==> config.mk <==
export PLATFORM = ihp-sg13g2
export DESIGN_NAME = prefetch_fetch_ctrl_flat
export DESIGN_NICKNAME = d
export VERILOG_FILES = /design/src/rtl/prefetch_pkg.sv /design/src/rtl/prefetch_fetch_ctrl_if.sv /design/src/rtl/prefetch_buffer.sv /design/src/rtl/prefetch_fetch_ctrl.sv /design/src/flat_wrapper.sv
export SDC_FILE = /design/constraint.sdc
export NUM_CORES = 1
export LEC_CHECK = 0
export BUFFER_PORTS_ARGS = -buffer_cell sg13g2_buf_2
export CAP_MARGIN = 5
export CORE_MARGIN = 18
export CORE_UTILIZATION = 40
export DETAILED_ROUTE_END_ITERATION = 12
export SETUP_SLACK_MARGIN = 0.2
export SLEW_MARGIN = 20
export SYNTH_ARGS = -nofsm -noshare
export SYNTH_HDL_FRONTEND = slang
export SYNTH_HIERARCHICAL = 1
export SYNTH_SLANG_ARGS = --single-unit
==> constraint.sdc <==
create_clock -name clk -period 1.95 [get_ports clk]
set_clock_uncertainty 0.05 [all_clocks]
set_input_delay 0.39 -clock clk [delete_from_list [all_inputs] [get_ports clk]]
set_output_delay 0.39 -clock clk [all_outputs]
set_load 0.01 [all_outputs]
==> src/rtl/prefetch_pkg.sv <==
// Shared types and default sizing for the instruction prefetch block.
package prefetch_pkg;

  // Default geometry: 13-bit word addresses, 16-bit instructions, 4 entries.
  localparam int DEF_ADDR_W  = 13;
  localparam int DEF_INSTR_W = 16;
  localparam int DEF_DEPTH   = 4;
  localparam int DEF_PTR_W   = $clog2(DEF_DEPTH);

  // Fetch sequencer states.
  typedef enum logic [1:0] {
    IDLE    = 2'd0,
    REQ     = 2'd1,
    DISCARD = 2'd2
  } fetch_state_t;

  // One buffered instruction together with the address it came from.
  typedef struct packed {
    logic [DEF_INSTR_W-1:0] instr;
    logic [DEF_ADDR_W-1:0]  pc;
  } entry_t;

endpackage

==> src/rtl/prefetch_fetch_ctrl_if.sv <==
// Bus bundle for the prefetch controller: redirect input, memory read
// handshake and the decode-side valid/ready stream.
// master = the fetch controller, slave = memory/decode environment.
interface prefetch_fetch_ctrl_if #(
  parameter int ADDR_W  = prefetch_pkg::DEF_ADDR_W,
  parameter int INSTR_W = prefetch_pkg::DEF_INSTR_W
);
  logic               redirect;
  logic [ADDR_W-1:0]  redirect_pc;
  logic               mem_req;
  logic [ADDR_W-1:0]  mem_addr;
  logic               mem_ack;
  logic [INSTR_W-1:0] mem_rdata;
  logic               instr_valid;
  logic               instr_ready;
  logic [INSTR_W-1:0] instr_out;
  logic [ADDR_W-1:0]  instr_pc;

  modport master (
    input  redirect, redirect_pc, mem_ack, mem_rdata, instr_ready,
    output mem_req, mem_addr, instr_valid, instr_out, instr_pc
  );

  modport slave (
    output redirect, redirect_pc, mem_ack, mem_rdata, instr_ready,
    input  mem_req, mem_addr, instr_valid, instr_out, instr_pc
  );
endinterface

==> src/rtl/prefetch_buffer.sv <==
// Circular prefetch FIFO. Flush wins over push/pop and empties the buffer
// in one cycle. The head word reads as zero while the buffer is empty.
module prefetch_buffer #(
  parameter int DATA_W = prefetch_pkg::DEF_INSTR_W + prefetch_pkg::DEF_ADDR_W,
  parameter int DEPTH  = prefetch_pkg::DEF_DEPTH
) (
  input  logic                     clk,
  input  logic                     rst,
  input  logic                     i_push,
  input  logic [DATA_W-1:0]        i_data,
  input  logic                     i_pop,
  input  logic                     i_flush,
  output logic [DATA_W-1:0]        o_head,
  output logic [$clog2(DEPTH):0]   o_occupancy
);
  import prefetch_pkg::*;

  localparam int PTR_W = $clog2(DEPTH);
  localparam logic [PTR_W:0]   FULL_CNT = (PTR_W+1)'(DEPTH);
  localparam logic [PTR_W:0]   ZERO_CNT = {(PTR_W+1){1'b0}};
  localparam logic [PTR_W:0]   ONE_CNT  = (PTR_W+1)'(1);
  localparam logic [PTR_W-1:0] ONE_PTR  = PTR_W'(1);
  localparam logic [PTR_W-1:0] ZERO_PTR = {PTR_W{1'b0}};

  logic [DATA_W-1:0] r_mem [DEPTH];
  logic [PTR_W-1:0]  r_head;
  logic [PTR_W-1:0]  r_tail;
  logic [PTR_W:0]    r_count;
  logic              w_do_push;
  logic              w_do_pop;

  // Guard the raw requests so the count can never leave 0..DEPTH.
  assign w_do_push = i_push & ~i_flush & (r_count != FULL_CNT);
  assign w_do_pop  = i_pop  & ~i_flush & (r_count != ZERO_CNT);

  // Pointer and occupancy bookkeeping; flush resets both pointers together.
  always_ff @(posedge clk) begin
    if (!rst) begin
      r_head  <= ZERO_PTR;
      r_tail  <= ZERO_PTR;
      r_count <= ZERO_CNT;
    end else if (i_flush) begin
      r_head  <= ZERO_PTR;
      r_tail  <= ZERO_PTR;
      r_count <= ZERO_CNT;
    end else begin
      if (w_do_push) r_tail <= r_tail + ONE_PTR;
      if (w_do_pop)  r_head <= r_head + ONE_PTR;
      case ({w_do_push, w_do_pop})
        2'b10:   r_count <= r_count + ONE_CNT;
        2'b01:   r_count <= r_count - ONE_CNT;
        default: r_count <= r_count;
      endcase
    end
  end

  // Entry storage; contents need no reset since the count gates the output.
  always_ff @(posedge clk) begin
    if (w_do_push) r_mem[r_tail] <= i_data;
  end

  assign o_head      = (r_count != ZERO_CNT) ? r_mem[r_head] : {DATA_W{1'b0}};
  assign o_occupancy = r_count;

endmodule

==> src/rtl/prefetch_fetch_ctrl.sv <==
// Instruction prefetch controller: runs one memory read at a time ahead of
// decode, fills a circular buffer and flushes on redirect. A redirect that
// arrives while a read is outstanding waits for that read's ack (DISCARD)
// and drops its data before fetching from the new address.
// Optional build macro PREFETCH_STALL_CNT_EN enables the decode starvation
// counter on stall_cnt; otherwise stall_cnt is tied to zero.
module prefetch_fetch_ctrl #(
  parameter int ADDR_W  = prefetch_pkg::DEF_ADDR_W,
  parameter int INSTR_W = prefetch_pkg::DEF_INSTR_W,
  parameter int DEPTH   = prefetch_pkg::DEF_DEPTH
) (
  input  logic                   clk,
  input  logic                   rst,
  prefetch_fetch_ctrl_if.master  bus,
  output logic [$clog2(DEPTH):0] occupancy,
  output logic [15:0]            stall_cnt
);
  import prefetch_pkg::*;

  localparam int PTR_W = $clog2(DEPTH);
  localparam int ENT_W = INSTR_W + ADDR_W;
  localparam logic [PTR_W:0]    ZERO_CNT = {(PTR_W+1){1'b0}};
  localparam logic [PTR_W:0]    LAST_CNT = (PTR_W+1)'(DEPTH - 1);
  localparam logic [PTR_W:0]    FULL_CNT = (PTR_W+1)'(DEPTH);
  localparam logic [ADDR_W-1:0] ONE_PC   = ADDR_W'(1);
  localparam logic [ADDR_W-1:0] ZERO_PC  = {ADDR_W{1'b0}};

  fetch_state_t      r_state;
  fetch_state_t      w_state_nxt;
  logic [ADDR_W-1:0] r_fetch_pc;
  logic [ADDR_W-1:0] w_fetch_pc_nxt;
  logic [ADDR_W-1:0] r_disc_addr;
  logic [ADDR_W-1:0] w_disc_addr_nxt;
  logic              w_push;
  logic              w_flush;
  logic              w_pop;
  logic              w_valid;
  logic [PTR_W:0]    w_occ;
  logic [ENT_W-1:0]  w_head;

  // A redirect hides the head so decode cannot consume a stale entry.
  assign w_valid = (w_occ != ZERO_CNT) & ~bus.redirect;
  assign w_pop   = w_valid & bus.instr_ready;

  prefetch_buffer #(
    .DATA_W (ENT_W),
    .DEPTH  (DEPTH)
  ) u_buf (
    .clk         (clk),
    .rst         (rst),
    .i_push      (w_push),
    .i_data      ({bus.mem_rdata, r_fetch_pc}),
    .i_pop       (w_pop),
    .i_flush     (w_flush),
    .o_head      (w_head),
    .o_occupancy (w_occ)
  );

  // Next-state, fetch PC and buffer control for the read sequencer.
  always_comb begin
    w_state_nxt     = r_state;
    w_fetch_pc_nxt  = r_fetch_pc;
    w_disc_addr_nxt = r_disc_addr;
    w_push          = 1'b0;
    w_flush         = 1'b0;
    case (r_state)
      IDLE: begin
        // Any ack seen here has no matching request and is ignored.
        if (bus.redirect) begin
          w_flush        = 1'b1;
          w_fetch_pc_nxt = bus.redirect_pc;
          w_state_nxt    = REQ;
        end else if ((w_occ != FULL_CNT) || w_pop) begin
          w_state_nxt = REQ;
        end else begin
          w_state_nxt = IDLE;
        end
      end
      REQ: begin
        if (bus.redirect) begin
          w_flush        = 1'b1;
          w_fetch_pc_nxt = bus.redirect_pc;
          if (bus.mem_ack) begin
            // The old read completes now; its data is simply not written.
            w_state_nxt = REQ;
          end else begin
            w_disc_addr_nxt = r_fetch_pc;
            w_state_nxt     = DISCARD;
          end
        end else if (bus.mem_ack) begin
          w_push         = 1'b1;
          w_fetch_pc_nxt = r_fetch_pc + ONE_PC;
          if ((w_occ == LAST_CNT) && !w_pop) begin
            w_state_nxt = IDLE;
          end else begin
            w_state_nxt = REQ;
          end
        end else begin
          w_state_nxt = REQ;
        end
      end
      DISCARD: begin
        if (bus.redirect) begin
          w_flush        = 1'b1;
          w_fetch_pc_nxt = bus.redirect_pc;
        end else begin
          w_fetch_pc_nxt = r_fetch_pc;
        end
        if (bus.mem_ack) begin
          w_state_nxt = REQ;
        end else begin
          w_state_nxt = DISCARD;
        end
      end
      default: begin
        w_state_nxt = IDLE;
      end
    endcase
  end

  // Sequencer state, fetch PC and the address of a read being discarded.
  always_ff @(posedge clk) begin
    if (!rst) begin
      r_state     <= IDLE;
      r_fetch_pc  <= ZERO_PC;
      r_disc_addr <= ZERO_PC;
    end else begin
      r_state     <= w_state_nxt;
      r_fetch_pc  <= w_fetch_pc_nxt;
      r_disc_addr <= w_disc_addr_nxt;
    end
  end

  // Read address: live fetch PC in REQ, the abandoned address in DISCARD.
  always_comb begin
    bus.mem_addr = ZERO_PC;
    case (r_state)
      REQ:     bus.mem_addr = r_fetch_pc;
      DISCARD: bus.mem_addr = r_disc_addr;
      default: bus.mem_addr = ZERO_PC;
    endcase
  end

  assign bus.mem_req     = (r_state == REQ) || (r_state == DISCARD);
  assign bus.instr_valid = w_valid;
  assign bus.instr_out   = w_head[ENT_W-1:ADDR_W];
  assign bus.instr_pc    = w_head[ADDR_W-1:0];
  assign occupancy       = w_occ;

`ifdef PREFETCH_STALL_CNT_EN
  logic [15:0] r_stall_cnt;

  // Count cycles decode asks for work and none is offered; saturating.
  always_ff @(posedge clk) begin
    if (!rst) begin
      r_stall_cnt <= 16'h0000;
    end else if (bus.instr_ready && !w_valid && (r_stall_cnt != 16'hFFFF)) begin
      r_stall_cnt <= r_stall_cnt + 16'h0001;
    end else begin
      r_stall_cnt <= r_stall_cnt;
    end
  end

  assign stall_cnt = r_stall_cnt;
`else
  assign stall_cnt = 16'h0000;
`endif

endmodule

==> src/flat_wrapper.sv <==
// flat-port wrapper written by rule: the top's interface ports become plain ports
module prefetch_fetch_ctrl_flat import prefetch_pkg::*;
#(
  parameter int ADDR_W  = prefetch_pkg::DEF_ADDR_W,
  parameter int INSTR_W = prefetch_pkg::DEF_INSTR_W,
  parameter int DEPTH   = prefetch_pkg::DEF_DEPTH
)
  (clk, rst, occupancy, stall_cnt, bus_redirect, bus_redirect_pc, bus_mem_ack, bus_mem_rdata, bus_instr_ready, bus_mem_req, bus_mem_addr, bus_instr_valid, bus_instr_out, bus_instr_pc);
  prefetch_fetch_ctrl_if #(.ADDR_W(ADDR_W), .INSTR_W(INSTR_W)) bus_i ();
  input  logic clk;
  input  logic rst;
  output logic [$clog2(DEPTH):0] occupancy;
  output logic [15:0] stall_cnt;
  input wire logic [$bits(bus_i.redirect)-1:0] bus_redirect;
  input wire logic [$bits(bus_i.redirect_pc)-1:0] bus_redirect_pc;
  input wire logic [$bits(bus_i.mem_ack)-1:0] bus_mem_ack;
  input wire logic [$bits(bus_i.mem_rdata)-1:0] bus_mem_rdata;
  input wire logic [$bits(bus_i.instr_ready)-1:0] bus_instr_ready;
  output wire logic [$bits(bus_i.mem_req)-1:0] bus_mem_req;
  output wire logic [$bits(bus_i.mem_addr)-1:0] bus_mem_addr;
  output wire logic [$bits(bus_i.instr_valid)-1:0] bus_instr_valid;
  output wire logic [$bits(bus_i.instr_out)-1:0] bus_instr_out;
  output wire logic [$bits(bus_i.instr_pc)-1:0] bus_instr_pc;
  assign bus_i.redirect = bus_redirect;
  assign bus_i.redirect_pc = bus_redirect_pc;
  assign bus_i.mem_ack = bus_mem_ack;
  assign bus_i.mem_rdata = bus_mem_rdata;
  assign bus_i.instr_ready = bus_instr_ready;
  assign bus_mem_req = bus_i.mem_req;
  assign bus_mem_addr = bus_i.mem_addr;
  assign bus_instr_valid = bus_i.instr_valid;
  assign bus_instr_out = bus_i.instr_out;
  assign bus_instr_pc = bus_i.instr_pc;
  prefetch_fetch_ctrl #(.ADDR_W(ADDR_W), .INSTR_W(INSTR_W), .DEPTH(DEPTH)) u_core (.clk(clk), .rst(rst), .bus(bus_i), .occupancy(occupancy), .stall_cnt(stall_cnt));
endmodule
==> summary.md, run 1 <==
| Metric | Value |
|---|---|
| # fillers | `about 1900` |
| Vias in the first global route | `5594` |
| Grt total ovfl | `0` |
| Peak supply drop | `0.004687 V` |
| Initial antenna violation count | `0` |
| Fmax | `600.1 MHz` |
| Data arrival, critical path | `1.23 ns` |
| WL Metal3 | `11300 um` |
| Slew Limit Fails | `0` |
| Clock sinks | `about 150` |
| Nets | `972` |
| FP Rows | `48` |
| Leak | `1118 nW` |
| Hold buffers post-CTS | `0` |
| Max_slew headroom | `87.26%` |
| Max-fanout violation count | `1` |
| Critical Path Slowest Stage Cell | `dfrbpq_2` |
| Clock tree from TritonCTS | `built` |
| Antenna cells | `0` |
| #FFs+latches synth | `153` |
| Core box area | `0.03362 sq mm` |
| Crit path cell chain | `buf_16 -> buf_16 -> buf_2 -> mux4_1 -> nor2b_1 -> buf_2` |
| Die X | `between 200 and 250 um` |
| All-Layer GR Usage | `6.994%` |
| Mapped Area | `0.01381 sq mm` |
| Root Driver | `buf_8` |
| Die area | `0.04919 sq mm` |
| HPWL after DPL | `19040 um` |
| Io pins | `97` |
| WL Metal2 | `13890 um` |
| Gpl congestion | `0.4934` |
| Syn Area/Cell | `about 22 sq um` |
| Worst Path Max Fanout | `8` |
| DRT Pass-1 Iters | `4` |
| Largest net degree at the start of global routing | `17` |
| Worst Tran Pin Value | `between 0.3 and 0.4 ns` |
| Fin crit period | `around 1.7 ns` |
| Post-route cell area | `0.01750 sq mm` |
| Clk slew on worst S/H paths | `0.03 ns` |
| Metal4 wire len | `roughly 270 um` |
| WL/cell | `27.00 um` |
| DR top layer | `Metal5` |
| Initial core utilization | `41.07%` |
| Remaining antenna violation count | `0` |
| Share of layout cells above drive strength 1 | `18.45%` |
| Setup CP Type | `reg2out` |
| Status | `complete, but fails checks` |
| Syn. warnings | `5` |
| Final hold vios | `0` |
| Maximum clock insertion buffer count | `3` |
| Synthesis-to-layout area growth | `26.77%` |
| RSZ-0062 raised after global routing | `yes` |
| Startpoint Class | `flop` |
| Period utilization | `between 80% and 90%` |
| Pwr/cell area | `496.8 mW/mm^2` |
| Syn Inst Count | `around 620` |
| Hold slack | `0.1388 ns` |
| CTS Buf Count | `49` |
| Seq/Total Area, Yosys | `a little over half` |
| Data required, critical path | `1.51 ns` |
| Post-place instance area | `0.01571 sq mm` |
| Failing checks | `fanout limit` |
| DRC | `0` |
| TAP cells | `0` |
| Synth unique cells | `37` |
| Via count | `5260` |
| CP Capture Type | `primary output` |
| Setup TNS | `0 ns` |
| Detailed Route WL | `25470 um` |
| CP max stage delay | `0.21 ns` |
| CTS H-tree depth | `5` |
| Vias per cell | `5.578` |
| Hold Crit Class | `in2reg` |
| Setup violators final | `0` |
| Port Buffers | `80` |
| Top FF cell, synth | `dfrbpq_1` |
| First-pass GRT wire length | `39180 um` |
| DR iter-0 viols | `roughly 240` |
| MaxCap Viol Count | `0` |
| Clock Latency Late Sink | `0.37 ns` |
| Die height | `221.8 um` |
==> metrics by stage <==
stage                     util [%]  setup slack, ns  std cells  total power, mW
after floorplan                  -           0.2051        787            5.025
after global placement       46.72           0.1322        879            5.163
after detailed placement     46.72           0.1071        879            5.168
after CTS                    51.68           0.2072        938            8.705
after global routing         52.07           0.1886        943            8.955
final                        52.07           0.2835        943            8.695
==> cells in the mapped netlist, drive strengths merged (5+ instances only) <==
cell    instances  share of area (%)
nand2b          8               0.53
o21ai          21                1.4
nor2b          40                2.7
a221oi          5               0.53
inv            23               0.91
a22oi          22                1.7
nor3            9               0.64
nor2           27                1.4
and2            6               0.39
a21o            5               0.47
mux4           29                8.0
dfrbpq        153                 54
a21oi          22                1.4
buf            61                5.0
nand3          22                1.4
mux2          120                 16
nand2          24                1.3
nor4            8               0.79
==> where the power goes <==
group          internal, mW  switching (mW)
combinational         0.334           0.226
sequential             4.51          0.0787
clock                  2.44            1.10
total                  7.29            1.40
==> registers in the layout, summed over array words and instances (netlist names), named ones only <==
signal,count
u_core/r_state,2
u_core/u_buf/r_mem,116
u_core/u_buf/r_head,2
u_core/r_fetch_pc,13
u_core/r_disc_addr,13
u_core/u_buf/r_tail,2
u_core/u_buf/o_occupancy,3
==> cell type report <==
| class | count | area, sq um | area share (%) |
|---|---|---|---|
| clock buffers | 49 | 1504 | 8.593 |
| tie cells | 169 | 1227 | 7.007 |
| inverters | 23 | 125.2 | 0.7153 |
| repair buffers | 161 | 1613 | 9.215 |
| multi-input cells | 381 | 5494 | 31.39 |
| flip-flops and latches | 153 | 7503 | 42.86 |
| clock inverters | 7 | 38.10 | 0.2177 |
==> worst paths after layout <==
| kind | from | end | slack, ns | depth (start not counted) |
|---|---|---|---|---|
| max | flop | bus_instr_out[13] | 0.28 | 6 |
| min | bus_mem_ack | u_core/r_state[1] | 0.14 | 2 |
| max reg2reg | u_core/r_state[1] | u_core/u_buf/r_mem[3][20] | 0.38 | 8 |
| min reg2reg | u_core/r_disc_addr[2] | u_core/r_disc_addr[2] | 0.25 | 2 |
==> metal layers <==
layer / vias up / global-route usage [%]
Metal4: 2 / 0
Metal1: 2837 / -
Metal2: 2356 / 17.12
Metal5: - / 0
Metal3: 65 / 11.43
==> logic make-up after synthesis <==
kind of cell | count (synthesis) | synth area share (%)
xor gates and xnor gates | 3 | 0.3154
muxes | 149 | 23.77
DFF | 153 | 54.29
and+or+nand+nor | 154 | 10.04
other | 3 | 0.1577
buffers and inverters | 84 | 5.874
AOI/OAI and AO/OA | 75 | 5.553
==> critical path: cells and delay by family, from the launching register on <==
family / cells / cell delay, ns
flops: 1 / 0.21
simple gates: 1 / 0.08
mux: 1 / 0.21
buf+inv: 4 / 0.34
==> cell usage in the layout, fill, tap and decap left out, drive strengths merged <==
| cell | netlist | routed |
|---|---|---|
| o21ai | 21 | 21 |
| mux4 | 29 | 29 |
| and3 | 3 | 3 |
| nor2 | 27 | 27 |
| buf | 61 | 210 |
| nor3 | 9 | 9 |
| nand2 | 24 | 24 |
| nand2b | 8 | 8 |
| nand3 | 22 | 22 |
| a21oi | 22 | 22 |
| nand3b | 2 | 2 |
| a221oi | 5 | 5 |
| xor2 | 1 | 1 |
| nor4 | 8 | 8 |
| and2 | 6 | 6 |
| dfrbpq | 153 | 153 |
| or3 | 1 | 1 |
| or4 | 1 | 1 |
| a21o | 5 | 5 |
| or2 | 1 | 1 |
| a22oi | 22 | 22 |
| tiehi | 2 | 153 |
| inv | 23 | 30 |
| tielo | 1 | 16 |
| xnor2 | 2 | 2 |
| nor2b | 40 | 40 |
| mux2 | 120 | 120 |
| nand4 | 2 | 2 |
==> what timing repair did <==
action / CTS / global route
endpoints found under the hold margin: 0 / 0
setup buffers: 3 / 5
pin swaps: 1 / 1
gates resized for setup: 24 / 9
setup endpoints to repair: 38 / 31
No activity file was read; power rests on OpenSTA's default activity.
==> run 2, diff against run 1 <==
--- a/config.mk
+++ b/config.mk
@@ -8,7 +8,7 @@
 export BUFFER_PORTS_ARGS = -buffer_cell sg13g2_buf_2
 export CAP_MARGIN = 5
 export CORE_MARGIN = 18
-export CORE_UTILIZATION = 40
+export CORE_UTILIZATION = 37
 export DETAILED_ROUTE_END_ITERATION = 12
 export SETUP_SLACK_MARGIN = 0.2
 export SLEW_MARGIN = 20
==> run 2 against run 1 <==
Clock-buffer cell count stayed put; non-clock buffer count rose by 6; critical endpoint is now bus_instr_pc[0]; the flow still finishes with violations (fanout limit); sequential cell count did not move; largest power group unchanged; critical path type unchanged.
==> summary.md, run 2 (synthesis results as in run 1) <==
| Metric | Value |
|---|---|
| Clock sinks | `153` |
| Fmax | `599.8 MHz` |
| Final hold vios | `0` |
| Data arrival, critical path | `1.23 ns` |
| Initial antenna violation count | `0` |
| Worst Path Max Fanout | `7` |
| Max-fanout violation count | `1` |
| Io pins | `97` |
| Nets | `slightly below 1000` |
| Antenna cells | `0` |
| Dpl ws | `0.09109 ns` |
| Port Buffers | `80` |
| CTS H-tree depth | `5` |
| Vias per cell | `5.506` |
| TAP cells | `0` |
| Maximum clock insertion buffer count | `3` |
| Fin crit period | `1.667 ns` |
| First-pass GRT wire length | `38600 um` |
| Vias in the first global route | `5566` |
| Clock tree from TritonCTS | `built` |
| Share of layout cells above drive strength 1 | `17.28%` |
| Most frequent cells in the layout | `tiehi (153), dfrbpq_1 (150), mux2_1 (120)` |
| CTS Buf Count | `49` |
| Max_slew headroom | `83.36%` |
| MaxCap Viol Count | `0` |
| Setup violators final | `0` |
| Largest regs | `u_core/u_buf/r_mem (116), u_core/r_disc_addr (13), u_core/r_fetch_pc (13)` |
| Startpoint Class | `flop` |
| CP Capture Type | `primary output` |
| Commonest non-fill, non-tap cell in the layout | `tiehi` |
| Die X | `~230 um` |
| Remaining antenna violation count | `0` |
| Clk slew on worst S/H paths | `0.03 ns` |
| Hold Crit Class | `in2reg` |
| Status | `complete, but fails checks` |
| DRC | `0` |
| Period utilization | `between 80% and 90%` |
| Largest reg by FF count | `u_core/u_buf/r_mem` |
| RSZ-0062 raised after global routing | `no` |
| HPWL after DPL | `between 15000 and 20000 um` |
| Data required, critical path | `1.51 ns` |
| Peak supply drop | `0.007600 V` |
| Synthesis-to-layout area growth | `26.82%` |
| Gpl congestion | `0.4949` |
| FP Rows | `50` |
| Setup CP Type | `reg2out` |
| WL/cell | `26.80 um` |
| Pwr/cell area | `~500 mW/mm^2` |
| Grt total ovfl | `0` |
| Number of flip-flops in the largest register | `116` |
| Via count | `5225` |
| Core box area | `around 0.036 sq mm` |
| Die height | `~230 um` |
| Slew Limit Fails | `0` |
| Failing checks | `fanout limit` |
| Die area | `~0.053 sq mm` |
| Root Driver | `buf_8` |
| Detailed Route WL | `25430 um` |
| Leak | `1293 nW` |
| Final worst slack | `0.2829 ns` |
| DR iter-0 viols | `297` |
| DRT Pass-1 Iters | `4` |
| Clock Latency Late Sink | `0.37 ns` |
| All-Layer GR Usage | `under 10%` |
| Setup TNS | `0 ns` |
| Largest net degree at the start of global routing | `17` |
| Initial core utilization | `roughly 38%` |
| Worst Tran Pin Value | `approximately 0.42 ns` |
[run 2: worst paths after layout]
path,startpoint,depth (start not counted),slack [ns],to
worst max register to register,u_core/r_state[0],8,0.37,u_core/u_buf/r_mem[3][6]
worst min-delay path,bus_mem_ack,2,0.15,u_core/r_state[1]
worst min register to register,u_core/r_disc_addr[2],2,0.25,u_core/r_disc_addr[2]
worst max-delay path,flop,5,0.28,bus_instr_pc[0]
[run 2: critical path: stages (launching register included)]
cell	delay, ns
dfrbpq_2	0.21
buf_2	0.12
buf_8	0.11
mux4_1	0.25
nor2b_1	0.09
buf_2	0.08
[run 2: cell type report]
| class | count | area, sq um |
|---|---|---|
| fill | 2051 | 18870 |
| sequential | 153 | 7501 |
| multi-input combinational | 381 | 5490 |
| timing repair buffer | 167 | 1626 |
| clock buffer | 49 | 1504 |
| tie | 169 | 1227 |
| inverter | 23 | 125.2 |
| clock inverter | 7 | 38.10 |
[run 2: metal layers]
metal | up-vias | global-route usage (%) | wire [um]
Metal5 | - | 0 | 0
Metal3 | 62 | 10.82 | 11520
Metal2 | 2314 | 15.42 | 13520
Metal1 | 2849 | - | -
Metal4 | 0 | 0 | 391
[run 2: per-stage QoR]
step / instance area (sq um) / std cells / hold WS [ns] / total power, mW / util, %
floorplan: 15010 / 787 / 0.2288 / 5.025 / -
global placement: 15730 / 880 / 0.2382 / 5.171 / 43.24
detailed placement: 15730 / 880 / 0.2436 / 5.174 / 43.24
CTS: 17400 / 941 / 0.1347 / 8.705 / 47.83
global route: 17510 / 949 / 0.1331 / 8.934 / 48.13
finish: 17510 / 949 / 0.1532 / 8.670 / 48.13
[run 2: report_power, final]
| group | internal (mW) | switching, mW |
|---|---|---|
| logic | 0.338 | 0.222 |
| clock network | 2.44 | 1.07 |
| registers | 4.51 | 0.0806 |
[run 2: repair_timing]
action | 4_1_cts | 5_1_grt
endpoints found under the setup margin | 37 | 41
setup buffers | 5 | 8
pin swaps | 1 | 0
hold buffers | 0 | 0
resized for setup | 11 | 10
==> run 3, diff against run 2 <==
--- a/config.mk
+++ b/config.mk
@@ -9,6 +9,7 @@
 export CAP_MARGIN = 5
 export CORE_MARGIN = 18
 export CORE_UTILIZATION = 37
+export CTS_BUF_LIST = sg13g2_buf_16
 export DETAILED_ROUTE_END_ITERATION = 12
 export SETUP_SLACK_MARGIN = 0.2
 export SLEW_MARGIN = 20
==> constraint.sdc (replaced) <==
create_clock -name clk -period 1.95 [get_ports clk]
set_clock_uncertainty 0.05 [all_clocks]
set_input_delay 0.39 -clock clk [delete_from_list [all_inputs] [get_ports clk]]
set_output_delay 0.39 -clock clk [all_outputs]
set_load 0.005 [all_outputs]
==> run 3 against run 2 <==
The flow still finishes with violations (fanout limit); core utilization is 1.5 points higher; global-route usage up 0.078 points; fmax is 0.26% lower; die area did not move; largest power group is now the clock network; hold slack better by 0.069 ns; final area up 3.0%; power rose by 16%; critical path depth is 1 lower; sequential power about the same; critical path type unchanged; clock power rose by 40%; combinational power fell by 2%.
==> summary.md, run 3 (synthesis results as in run 1) <==
| Metric | Value |
|---|---|
| Pwr/cell area | `558.3 mW/mm^2` |
| Grt total ovfl | `0` |
| Commonest non-fill, non-tap cell in the layout | `tiehi` |
| Initial core utilization | `roughly 38%` |
| Register-to-register setup slack | `0.38 ns` |
| DRT Pass-1 Iters | `4` |
| Family with the most delay on the worst path | `buffers and inverters` |
| Io pins | `97` |
| DRC | `0` |
| Setup CP Type | `reg2out` |
| Port Buffers | `80` |
| Critical Path Slowest Stage Cell | `mux4_1` |
| Crit path cell chain | `buf_2 -> mux4_1 -> nor2b_1 -> buf_2` |
| Placed cell count | `877` |
| Vias in the first global route | `5639` |
| Nets | `967` |
| Initial antenna violation count | `0` |
| Period utilization | `about 86%` |
| Most used cell, CP | `buf_2` |
| Data required, critical path | `1.51 ns` |
| Critical path buffers and inverters | `2` |
| Remaining antenna violation count | `0` |
| Most frequent cells in the layout | `tiehi (153), dfrbpq_1 (151), mux2_1 (120)` |
| Setup TNS | `0 ns` |
| Number of flip-flops in the largest register | `116` |
| RSZ-0062 raised after global routing | `no` |
| Clock Latency Late Sink | `slightly below 0.3 ns` |
| Worst R2R Start | `u_core/r_state[1]` |
| Hold Crit Class | `in2reg` |
| Fin crit period | `1.671 ns` |
| Status | `complete, but fails checks` |
| Leak | `approximately 1300 nW` |
| Hold path cells | `2` |
| Largest reg by FF count | `u_core/u_buf/r_mem` |
| Crit path depth | `4` |
| Data arrival, critical path | `1.23 ns` |
| Largest net degree at the start of global routing | `17` |
| Clock tree from TritonCTS | `built` |
| Hold_sp | `bus_mem_ack` |
| Hold slack | `0.2220 ns` |
| Vias per cell | `around 5.5` |
| Die X | `229.2 um` |
| Synthesis-to-layout area growth | `30.66%` |
| Detailed Route WL | `roughly 26000 um` |
| Startpoint Class | `flop` |
| FF-to-FF path depth | `8` |
| Slew Limit Fails | `0` |
| CP max stage delay | `0.29 ns` |
| DR iter-0 viols | `about 260` |
| Final worst slack | `0.2786 ns` |
| Failing checks | `fanout limit` |
| Finished Core Util | `approximately 50%` |
| Peak supply drop | `~0.024 V` |
| Largest regs | `u_core/u_buf/r_mem (116), u_core/r_disc_addr (13), u_core/r_fetch_pc (13)` |
| CTS H-tree depth | `5` |
| FP Rows | `50` |
| Fmax | `approximately 600 MHz` |
| Worst reg2reg endpoint | `u_core/u_buf/r_mem[1][21]` |
| Maximum clock insertion buffer count | `3` |
| TAP cells | `0` |
| First-pass GRT wire length | `just under 40000 um` |
| All-Layer GR Usage | `6.527%` |
| Worst Path Max Fanout | `8` |
| Clk slew on worst S/H paths | `0.02 ns` |
| Root Driver | `buf_16` |
| CTS Buf Count | `49` |
| Hold buffers post-CTS | `0` |
| MaxCap Viol Count | `0` |
| WL/cell | `27.35 um` |
| Max-fanout violation count | `1` |
| # fillers | `2016` |
| Via count | `around 5200` |
| Sink of the worst hold path | `u_core/r_state[1]` |
| Final hold vios | `0` |
| Die height | `229.2 um` |
| CP Capture Type | `primary output` |
| Fin cells | `around 940` |
| Antenna cells | `0` |
| Die area | `roughly 0.053 sq mm` |
| Dpl ws | `0.09284 ns` |
| Share of layout cells above drive strength 1 | `16.95%` |
| Worst Tran Pin Value | `0.3733 ns` |
| Max_slew headroom | `85.11%` |
| Gpl congestion | `0.4954` |
| Clock sinks | `153` |
| HPWL after DPL | `19400 um` |
| Setup violators final | `0` |
| Core box area | `0.03638 sq mm` |
run 3: cell types whose count changed in the layout (fill, tap and decap cells not counted):
cell,before,now
nor2b_2,4,3
buf_4,3,5
dfrbpq_1,150,151
dfrbpq_2,3,2
nor2b_1,36,37
buf_16,17,49
buf_8,45,7
buf_2,87,88
buf_1,64,56
run 3: worst max-delay path by stage:
| stage | startpoint | to | slack [ns] |
|---|---|---|---|
| 3_5_place_dp | bus_redirect | u_core/u_buf/r_mem[3][7] | 0.09 |
| 3_3_place_gp | bus_redirect | u_core/u_buf/r_mem[3][26] | 0.13 |
| 6_report | flop | bus_instr_out[7] | 0.28 |
| 4_1_cts | flop | bus_instr_pc[8] | 0.14 |
| 2_1_floorplan | u_core/r_state[0] | u_core/u_buf/r_mem[3][18] | 0.21 |
| 5_1_grt | flop | bus_instr_out[7] | 0.20 |
run 3: area by class of cell:
cell class	count	area [sq um]	area share [%]
Inverter	23	125.2	0.6940
Timing Repair Buffer	156	1442	7.996
Clock buffer	49	2223	12.32
Multi-Input combinational cell	381	5487	30.41
Clock inverter	7	38.10	0.2112
Tie cell	169	1227	6.799
Sequential cell	153	7499	41.57
run 3: per-layer routing:
layer | up-vias | routed length [um] | global-route usage (%)
Metal1 | 2819 | - | -
Metal2 | 2299 | 13950 | 15.86
Metal3 | 59 | 11310 | 10.72
Metal4 | 0 | 394 | 0.03336
Metal5 | - | 0 | 0
run 3: what timing repair did:
item	CTS	global route
cloned	0	0
resized for setup	4	11
pin swaps	1	0
setup buffers	1	4
setup endpoints to repair	35	33
run 3: power by group:
group | internal [mW] | switching [mW]
clock network | 3.64 | 1.27
logic | 0.330 | 0.219
registers | 4.52 | 0.0840
total | 8.49 | 1.58
run 3: stage by stage:
stage	area (sq um)	power, mW
3_3_place_gp	15670	5.161
4_1_cts	17970	10.10
6_report	18040	10.07
3_5_place_dp	15670	5.169
2_1_floorplan	15010	5.019
5_1_grt	18040	10.33
